==> config.mk <==
export PLATFORM = ihp-sg13g2
export DESIGN_NAME = rem_alert_ctrl
export DESIGN_NICKNAME = d
export VERILOG_FILES = /design/src/rtl/rem_alert_ctrl.sv
export SDC_FILE = /design/constraint.sdc
export NUM_CORES = 1
export LEC_CHECK = 0
export BUFFER_PORTS_ARGS = -buffer_cell sg13g2_buf_2
export CAP_MARGIN = 20
export CORE_MARGIN = 20
export CORE_UTILIZATION = 45
export CTS_BUF_LIST = sg13g2_buf_8
export DETAILED_ROUTE_END_ITERATION = 16
export PLACE_DENSITY = 0.6
export RECOVER_POWER = 100
export SYNTH_ARGS = -nofsm -noshare
export SYNTH_HDL_FRONTEND = slang
export SYNTH_SLANG_ARGS = --single-unit
==> constraint.sdc <==
create_clock -name clk -period 1.7 [get_ports clk]
set_input_delay 0.255 -clock clk [delete_from_list [all_inputs] [get_ports clk]]
set_output_delay 0.255 -clock clk [all_outputs]
set_load 0.01 [all_outputs]
==> src/rtl/rem_alert_ctrl.sv <==
// Alert sequencer for the reminder timer's notif pulse. It drives a beeping buzzer and the alert LED,
// handles ack and snooze from the user, and reports dismissed, missed and dropped events as 1-cycle pulses.
//
// state   | meaning
// IDLE    | no alert active, waiting for notif
// RING    | buzzer beeping, LED on, waiting for ack/snooze/timeout
// SNOOZED | buzzer silent, LED on, waiting out the snooze delay
module rem_alert_ctrl #(
  parameter int BEEP_ON    = 2,
  parameter int BEEP_OFF   = 2,
  parameter int RING_MAX   = 16,
  parameter int SNOOZE_CYC = 8,
  parameter int MAX_SNOOZE = 2,
  parameter int CW         = 16
) (
  input  logic       clk,
  input  logic       rst,
  input  logic       notif,
  input  logic       ack,
  input  logic       snooze,
  output logic       buzz,
  output logic       led,
  output logic       dismissed,
  output logic       missed,
  output logic       dropped,
  output logic [3:0] snz_cnt
);

  typedef enum logic [1:0] {
    IDLE    = 2'd0,
    RING    = 2'd1,
    SNOOZED = 2'd2
  } state_t;

  localparam logic [CW-1:0] BEEP_ON_C   = CW'(BEEP_ON);
  localparam logic [CW-1:0] BEEP_LAST   = CW'(BEEP_ON + BEEP_OFF - 1);
  localparam logic [CW-1:0] RING_LAST   = CW'(RING_MAX - 1);
  localparam logic [CW-1:0] SNOOZE_LAST = CW'(SNOOZE_CYC - 1);
  localparam logic [3:0]    MAX_SNZ     = 4'(MAX_SNOOZE);

  state_t        state, state_nx;
  logic [CW-1:0] ring_cnt, ring_nx;
  logic [CW-1:0] wait_cnt, wait_nx;
  logic [CW-1:0] beep_cnt, beep_nx, beep_inc;
  logic [3:0]    snz_nx;
  logic          buzz_nx, led_nx, dis_nx, miss_nx, drop_nx;

  always_ff @(posedge clk or posedge rst) begin
    if (rst) begin
      state     <= IDLE;
      ring_cnt  <= '0;
      wait_cnt  <= '0;
      beep_cnt  <= '0;
      snz_cnt   <= '0;
      buzz      <= 1'b0;
      led       <= 1'b0;
      dismissed <= 1'b0;
      missed    <= 1'b0;
      dropped   <= 1'b0;
    end else begin
      state     <= state_nx;
      ring_cnt  <= ring_nx;
      wait_cnt  <= wait_nx;
      beep_cnt  <= beep_nx;
      snz_cnt   <= snz_nx;
      buzz      <= buzz_nx;
      led       <= led_nx;
      dismissed <= dis_nx;
      missed    <= miss_nx;
      dropped   <= drop_nx;
    end
  end

  // Beep phase wraps over one on+off period; buzz follows the phase the next cycle will be in.
  assign beep_inc = (beep_cnt == BEEP_LAST) ? '0 : beep_cnt + 1'b1;

  always_comb begin
    state_nx = state;
    ring_nx  = ring_cnt;
    wait_nx  = wait_cnt;
    beep_nx  = beep_cnt;
    snz_nx   = snz_cnt;
    buzz_nx  = 1'b0;
    led_nx   = 1'b0;
    dis_nx   = 1'b0;
    miss_nx  = 1'b0;
    drop_nx  = 1'b0;
    case (state)
      IDLE: begin
        if (notif) begin
          state_nx = RING;
          ring_nx  = '0;
          beep_nx  = '0;
          snz_nx   = '0;
          buzz_nx  = 1'b1;
          led_nx   = 1'b1;
        end
      end
      RING: begin
        drop_nx = notif;
        led_nx  = 1'b1;
        if (ack) begin
          state_nx = IDLE;
          led_nx   = 1'b0;
          dis_nx   = 1'b1;
        end else if (snooze && (snz_cnt < MAX_SNZ)) begin
          state_nx = SNOOZED;
          snz_nx   = snz_cnt + 4'd1;
          wait_nx  = '0;
        end else if (ring_cnt == RING_LAST) begin
          state_nx = IDLE;
          led_nx   = 1'b0;
          miss_nx  = 1'b1;
        end else begin
          ring_nx = ring_cnt + 1'b1;
          beep_nx = beep_inc;
          buzz_nx = (beep_inc < BEEP_ON_C);
        end
      end
      SNOOZED: begin
        drop_nx = notif;
        led_nx  = 1'b1;
        if (ack) begin
          state_nx = IDLE;
          led_nx   = 1'b0;
          dis_nx   = 1'b1;
        end else if (wait_cnt == SNOOZE_LAST) begin
          state_nx = RING;
          ring_nx  = '0;
          beep_nx  = '0;
          buzz_nx  = 1'b1;
        end else begin
          wait_nx = wait_cnt + 1'b1;
        end
      end
      default: begin
        state_nx = IDLE;
        ring_nx  = '0;
        wait_nx  = '0;
        beep_nx  = '0;
        snz_nx   = '0;
      end
    endcase
  end

endmodule

==> results.toml, run 1 <==
[sta]
setup_viol = 0
drv_fanout = 1
rsz0062_at_grt = "no"
layout_worst_path_cycle_share_pct = 89.1
timing.fmax_ghz = 0.660
tns_ns = 0
relSlewSlack_pct = 85.4
worst_pin_slew_ns = 0.366
skew_ns = 0.00421
hold_viol = 0
drv_slew = 0
fin_crit_ns = 1.52

[floorplanning]
die_h_um = 156
core-area_mm2 = 0.0126
nWellTaps = 0
start_util_pct = 47.7
die_x_um = 156
ios = 14
rows = 29
die_area_mm2 = 0.0243

[cts]
cts_tree = "done"
worstSkewPairLatency_ns = 0.22
cts_resized = 0
clk_path_buf_depth = 2
root_buffer = "buf_8"
clkTransAtPathRegs_ns = 0.03
clock_sinks = 59
cts.htree.levels = 4
cts_buffers = 17

[global_routing]
grt_pass1_vias = 2927
grt_pass1_wl_um = 17200
grt_max_degree = 17
metal3_usage_pct = 10.3
grt_busiest_layer = "Metal2"
grt.metal4_usage_pct = 0
metal2_usage_pct = 14.6
track_usage_pct = 6.10
overflow = 0
antenna_found_initial = 0

[critical_path]
cp.arrival_ns = 1.61
r2r_cells = 8
r2r_start = "ring_cnt[0]$_DFFE_PP0P_"
required_ns = 1.79
cp-start-kind = "register"
crit_fanout = 8
cp-startpoint = "ring_cnt[0]$_DFFE_PP0P_"
crit_type = "reg -> reg"
critPathCaptureType = "register"

[synth]
synth_area_leaders = "dfrbpq_1 48%, nand3_1 4.8%, nand4_1 4.5%, nor2_1 4.1%, xor2_1 3.9%"
syn_inst = 378
netlist_area_mm2 = 0.00603
synth.top_cell.area_share_pct = 47.9
synth_cell_types = 33
syn-num-nets = 383
ys_ff_latch = 59
postSynthAreaPerCell_um2 = 16.0
yosys_warnings = 1
yosysSeqAreaShare_pct = 47.9
synth_top_area_cell = "dfrbpq_1"

[cells_and_area]
drive_gt1_share_pct = 6.29
final-seq-area_mm2 = 0.00289
fillers = 743
final_area_mm2 = 0.00662
antenna_cells = 0
multiInputGateArea_mm2 = 0.00285
syn2layout_area_growth_pct = 9.75
final_cell_mix = "59 x dfrbpq_1, 39 x buf_1, 35 x nor2_1"
nets = 431
layout_commonest_cell = "dfrbpq_1"

[place]
portBuffers = 13
routabilityCongestion = 0.466
place_area_mm2 = 0.00624
dp_hpwl_um = 7630

[drt]
vias_per_cell = 6.69
vias = 2868
drt_iter0_markers = 145
antenna_left = 0
dr.pass1.iters = 4
wl_per_cell_um = 24.2
routed_wl_um = 10400
drc_errors = 0

[power_and_ir_drop]
p_leak_nw = 401
p_sw_mw = 0.848
p_per_area_mw_per_mm2 = 582
combPwrFrac_pct = 14.2
swShare_pct = 22.0
clkPwrFrac_pct = 29.6
sequentialPowerShare_pct = 56.1
internal_power_mw = 3.01
ir_worst_vdd_mv = 10.4

[run_status]
violations = "max-fanout violations"
status = "complete, but fails checks"

[run]
cap_violations = 0

[worst_hold_path]
hp-class = "in -> reg"
hp-start = "notif"
hold_depth = 2
[metal layers]
| layer | up-vias | wire, um |
|---|---|---|
| Metal3 | 29 | 4960 |
| Metal5 | - | 0 |
| Metal2 | 1339 | 5320 |
| Metal4 | 0 | 102 |
| Metal1 | 1500 | - |
[registers in the layout, indices dropped and copies added (netlist names)]
| signal | count |
|---|---|
| beep_cnt | 16 |
| ring_cnt | 16 |
| wait_cnt | 16 |
| snz_cnt | 4 |
| state | 2 |
| buzz | 1 |
| dismissed | 1 |
| dropped | 1 |
| led | 1 |
| missed | 1 |
[stage by stage]
step / power, mW / hold WS (ns) / utilization, % / setup WS, ns / std cells
after global routing: 4.01 / 0.194 / 52.4 / 0.0586 / 429
after CTS: 3.90 / 0.191 / 52.8 / 0.116 / 428
final: 3.85 / 0.201 / 52.4 / 0.185 / 429
after global placement: 2.74 / 0.284 / 49.4 / 0.215 / 406
after detailed placement: 2.74 / 0.281 / 49.4 / 0.137 / 406
after floorplan: 2.55 / 0.284 / - / 0.202 / 378
[synthesized netlist by cell type (all sizes together)]
master / instances
a21o: 2
a21oi: 19
a221oi: 6
a22oi: 6
and2: 15
and3: 5
and4: 4
buf: 15
dfrbpq: 59
inv: 22
mux2: 6
nand2: 27
nand2b: 14
nand3: 32
nand3b: 6
nand4: 25
nor2: 35
nor2b: 4
nor3: 8
nor4: 11
o21ai: 20
or2: 6
or3: 10
or4: 5
xor2: 16
[critical path, cell delays in order (launching register included)]
cell and delay [ns]:
dfrbpq_1 0.21, and4_1 0.16, nand4_1 0.07, buf_1 0.11, buf_2 0.13, nand3_1 0.22, buf_1 0.20, or3_2 0.20
a21oi_1 0.08
[power groups by stage]
stage | Sequential, mW | Clock [mW] | Combinational, mW
detailed placement | 2.18 | 0 | 0.565
global placement | 2.18 | 0 | 0.565
global route | 2.17 | 1.22 | 0.621
finish | 2.16 | 1.14 | 0.549
CTS | 2.16 | 1.17 | 0.570
floorplan | 2.17 | 0 | 0.379
[cell type report]
class,instances,share of cell area [%]
multi-input cells,282,43.1
clock inverters,5,0.411
clock buffers,17,6.06
flip-flops and latches,59,43.7
inverters,22,1.81
repair buffers,44,4.96
[cells by family (layout without fill, tap and decap cells)]
kind of cell           Yosys count  in the layout  share of synthesized area (%)
multiplexers                     6              6                           1.81
AO/OA/AOI/OAI                   53             53                           8.99
flip-flops                      59             59                           47.9
buffers and inverters           37             88                           4.39
XOR/XNOR                        16             16                           3.85
AND/OR/NAND/NOR                207            207                           33.0
[final timing paths]
path	end	slack, ns
worst max-delay path	ring_cnt[12]$_DFFE_PP0P_	0.18
worst min-delay path	dropped$_DFF_PP0_	0.20
worst max register to register	ring_cnt[12]$_DFFE_PP0P_	0.18
worst min register to register	snz_cnt[2]$_DFFE_PP0P_	0.28
max in group asynchronous	beep_cnt[5]$_DFFE_PP0P_	0.78
min in group asynchronous	dismissed$_DFF_PP0_	0.35
[timing repair]
| action | 4_1_cts | 5_1_grt |
|---|---|---|
| setup endpoints to repair | 0 | 1 |
| hold buffers | 0 | 0 |
| endpoints found under the hold margin | 0 | 0 |
| setup buffers | 0 | 1 |
(Power assumes the default switching activity.)
==> run 2: changes to the inputs <==
--- a/config.mk
+++ b/config.mk
@@ -7,6 +7,7 @@
 export LEC_CHECK = 0
 export BUFFER_PORTS_ARGS = -buffer_cell sg13g2_buf_2
 export CAP_MARGIN = 20
+export CORE_ASPECT_RATIO = 0.75
 export CORE_MARGIN = 20
 export CORE_UTILIZATION = 45
 export CTS_BUF_LIST = sg13g2_buf_8
==> run 2 against run 1 <==
The flow still finishes with violations (max-fanout violations). Hold slack improved by 0.0091 ns. Worst setup slack better by 0.013 ns. Critical path depth is 1 lower. Largest cell class unchanged.
==> results.toml, run 2 (synthesis gave the netlist of run 1 again) <==
[floorplanning]
core-area_mm2 = 0.0126
ios = 14
nWellTaps = 0
die_x_um = 174
die_area_mm2 = 0.0244
die_h_um = 140
rows = 25
start_util_pct = 47.8

[run_status]
violations = "max-fanout violations"
status = "complete, but fails checks"

[drt]
routed_wl_um = 10800
dr.pass1.iters = 4
vias = 2869
drt_iter0_markers = 107
wl_metal4_um = 157
vias_per_cell = 6.63
antenna_left = 0
wl_metal3_um = 5650
metal2Wirelength_um = 5020
wl_per_cell_um = 25.0
drc_errors = 0

[cells_and_area]
fin_util_pct = 52.7
syn2layout_area_growth_pct = 10.2
final_cell_mix = "59 x dfrbpq_1, 43 x buf_1, 35 x nor2_1"
drive_gt1_share_pct = 6.24
layout_commonest_cell = "dfrbpq_1"
antenna_cells = 0
largest_registers = "beep_cnt x16, ring_cnt x16, wait_cnt x16"
nets = 435
fillers = 735

[cts]
worstSkewPairLatency_ns = 0.22
cts_tree = "done"
root_buffer = "buf_8"
cts_buffers = 17
clock_sinks = 59
clk_path_buf_depth = 2
cts.htree.levels = 4
clkTransAtPathRegs_ns = 0.03

[sta]
finalWorstSetupSlack_ns = 0.197
rsz0062_at_grt = "no"
relSlewSlack_pct = 84.1
drv_slew = 0
fin_crit_ns = 1.50
timing.fmax_ghz = 0.666
setup_viol = 0
hold_viol = 0
skew_ns = 0.00378
layout_worst_path_cycle_share_pct = 88.4
tns_ns = 0
whs_ns = 0.210
drv_fanout = 1
worst_pin_slew_ns = 0.400

[place]
routabilityCongestion = 0.515
portBuffers = 13
dp_hpwl_um = 8130
dp_slack_ns = 0.125

[power_and_ir_drop]
combPwrFrac_pct = 14.8
swShare_pct = 22.7
sequentialPowerShare_pct = 55.7
clkPwrFrac_pct = 29.5
p_leak_nw = 399
internal_power_mw = 3.01
p_sw_mw = 0.883
total_power_mw = 3.89
ir_worst_vdd_mv = 4.81
p_per_area_mw_per_mm2 = 586

[global_routing]
overflow = 0
antenna_found_initial = 0
grt_max_degree = 17
grt_pass1_wl_um = 17300
grt_pass1_vias = 2947
track_usage_pct = 6.25

[critical_path]
ff2ff_setup_slack_ns = 0.20
crit_type = "reg -> reg"
critPathCaptureType = "register"
required_ns = 1.80
cp-start-kind = "register"
cp.arrival_ns = 1.60
crit_fanout = 7

[run]
cap_violations = 0

[worst_hold_path]
hp-class = "in -> reg"
## run 2: changes by cell type in the layout (fill, tap and decap cells not counted), sizes merged
| cell | before | now |
|---|---|---|
| buf | 61 | 65 |
## run 2: cell type report
type	count	area (um^2)	share of cell area, %
clock buffers	17	401	6.03
clock inverters	5	27.2	0.410
inverters	22	120	1.80
multi-input cells	282	2850	42.9
flip-flops and latches	59	2890	43.5
repair buffers	48	357	5.38
## run 2: final timing paths
path | from | cells past startpoint | to
worst max-delay path | ring_cnt[0]$_DFFE_PP0P_ | 7 | beep_cnt[2]$_DFFE_PP0P_
worst min-delay path | notif | 2 | dropped$_DFF_PP0_
worst max register to register | ring_cnt[0]$_DFFE_PP0P_ | 7 | beep_cnt[2]$_DFFE_PP0P_
worst min register to register | snz_cnt[3]$_DFFE_PP0P_ | 2 | snz_cnt[3]$_DFFE_PP0P_
max in group asynchronous | rst | 4 | beep_cnt[4]$_DFFE_PP0P_
min in group asynchronous | rst | 2 | led$_DFF_PP0_
## run 2: power by group through the flow
stage	Clock [mW]	Sequential, mW	Combinational [mW]
after global routing	1.22	2.18	0.638
after CTS	1.17	2.17	0.597
after detailed placement	0	2.18	0.592
final	1.15	2.17	0.577
after global placement	0	2.18	0.588
after floorplan	0	2.17	0.379
## run 2: worst max-delay path, stage by stage, from the launching register on
cell and delay (ns):
dfrbpq_1 0.23, and4_1 0.24, nand4_1 0.14, buf_1 0.16, nand2_1 0.08, nand3_1 0.29
buf_1 0.17, o21ai_1 0.08
## run 2: timing repair
action,4_1_cts,5_1_grt
setup endpoints to repair,0,4
hold buffers,0,0
resized for setup,0,0
setup buffers,0,1
## run 2: layer usage
metal   track usage, %  vias up  part of all wire (%)
Metal5               0        -                     0
Metal4               0        0                   1.4
Metal3            11.6       44                    52
Metal2            13.6     1325                    46
Metal1               -     1500                     -
## run 2: stage by stage
step / instances / cell area, um^2
floorplan: 378 / 6030
global placement: 410 / 6260
detailed placement: 410 / 6260
CTS: 432 / 6690
global route: 433 / 6650
finish: 433 / 6650
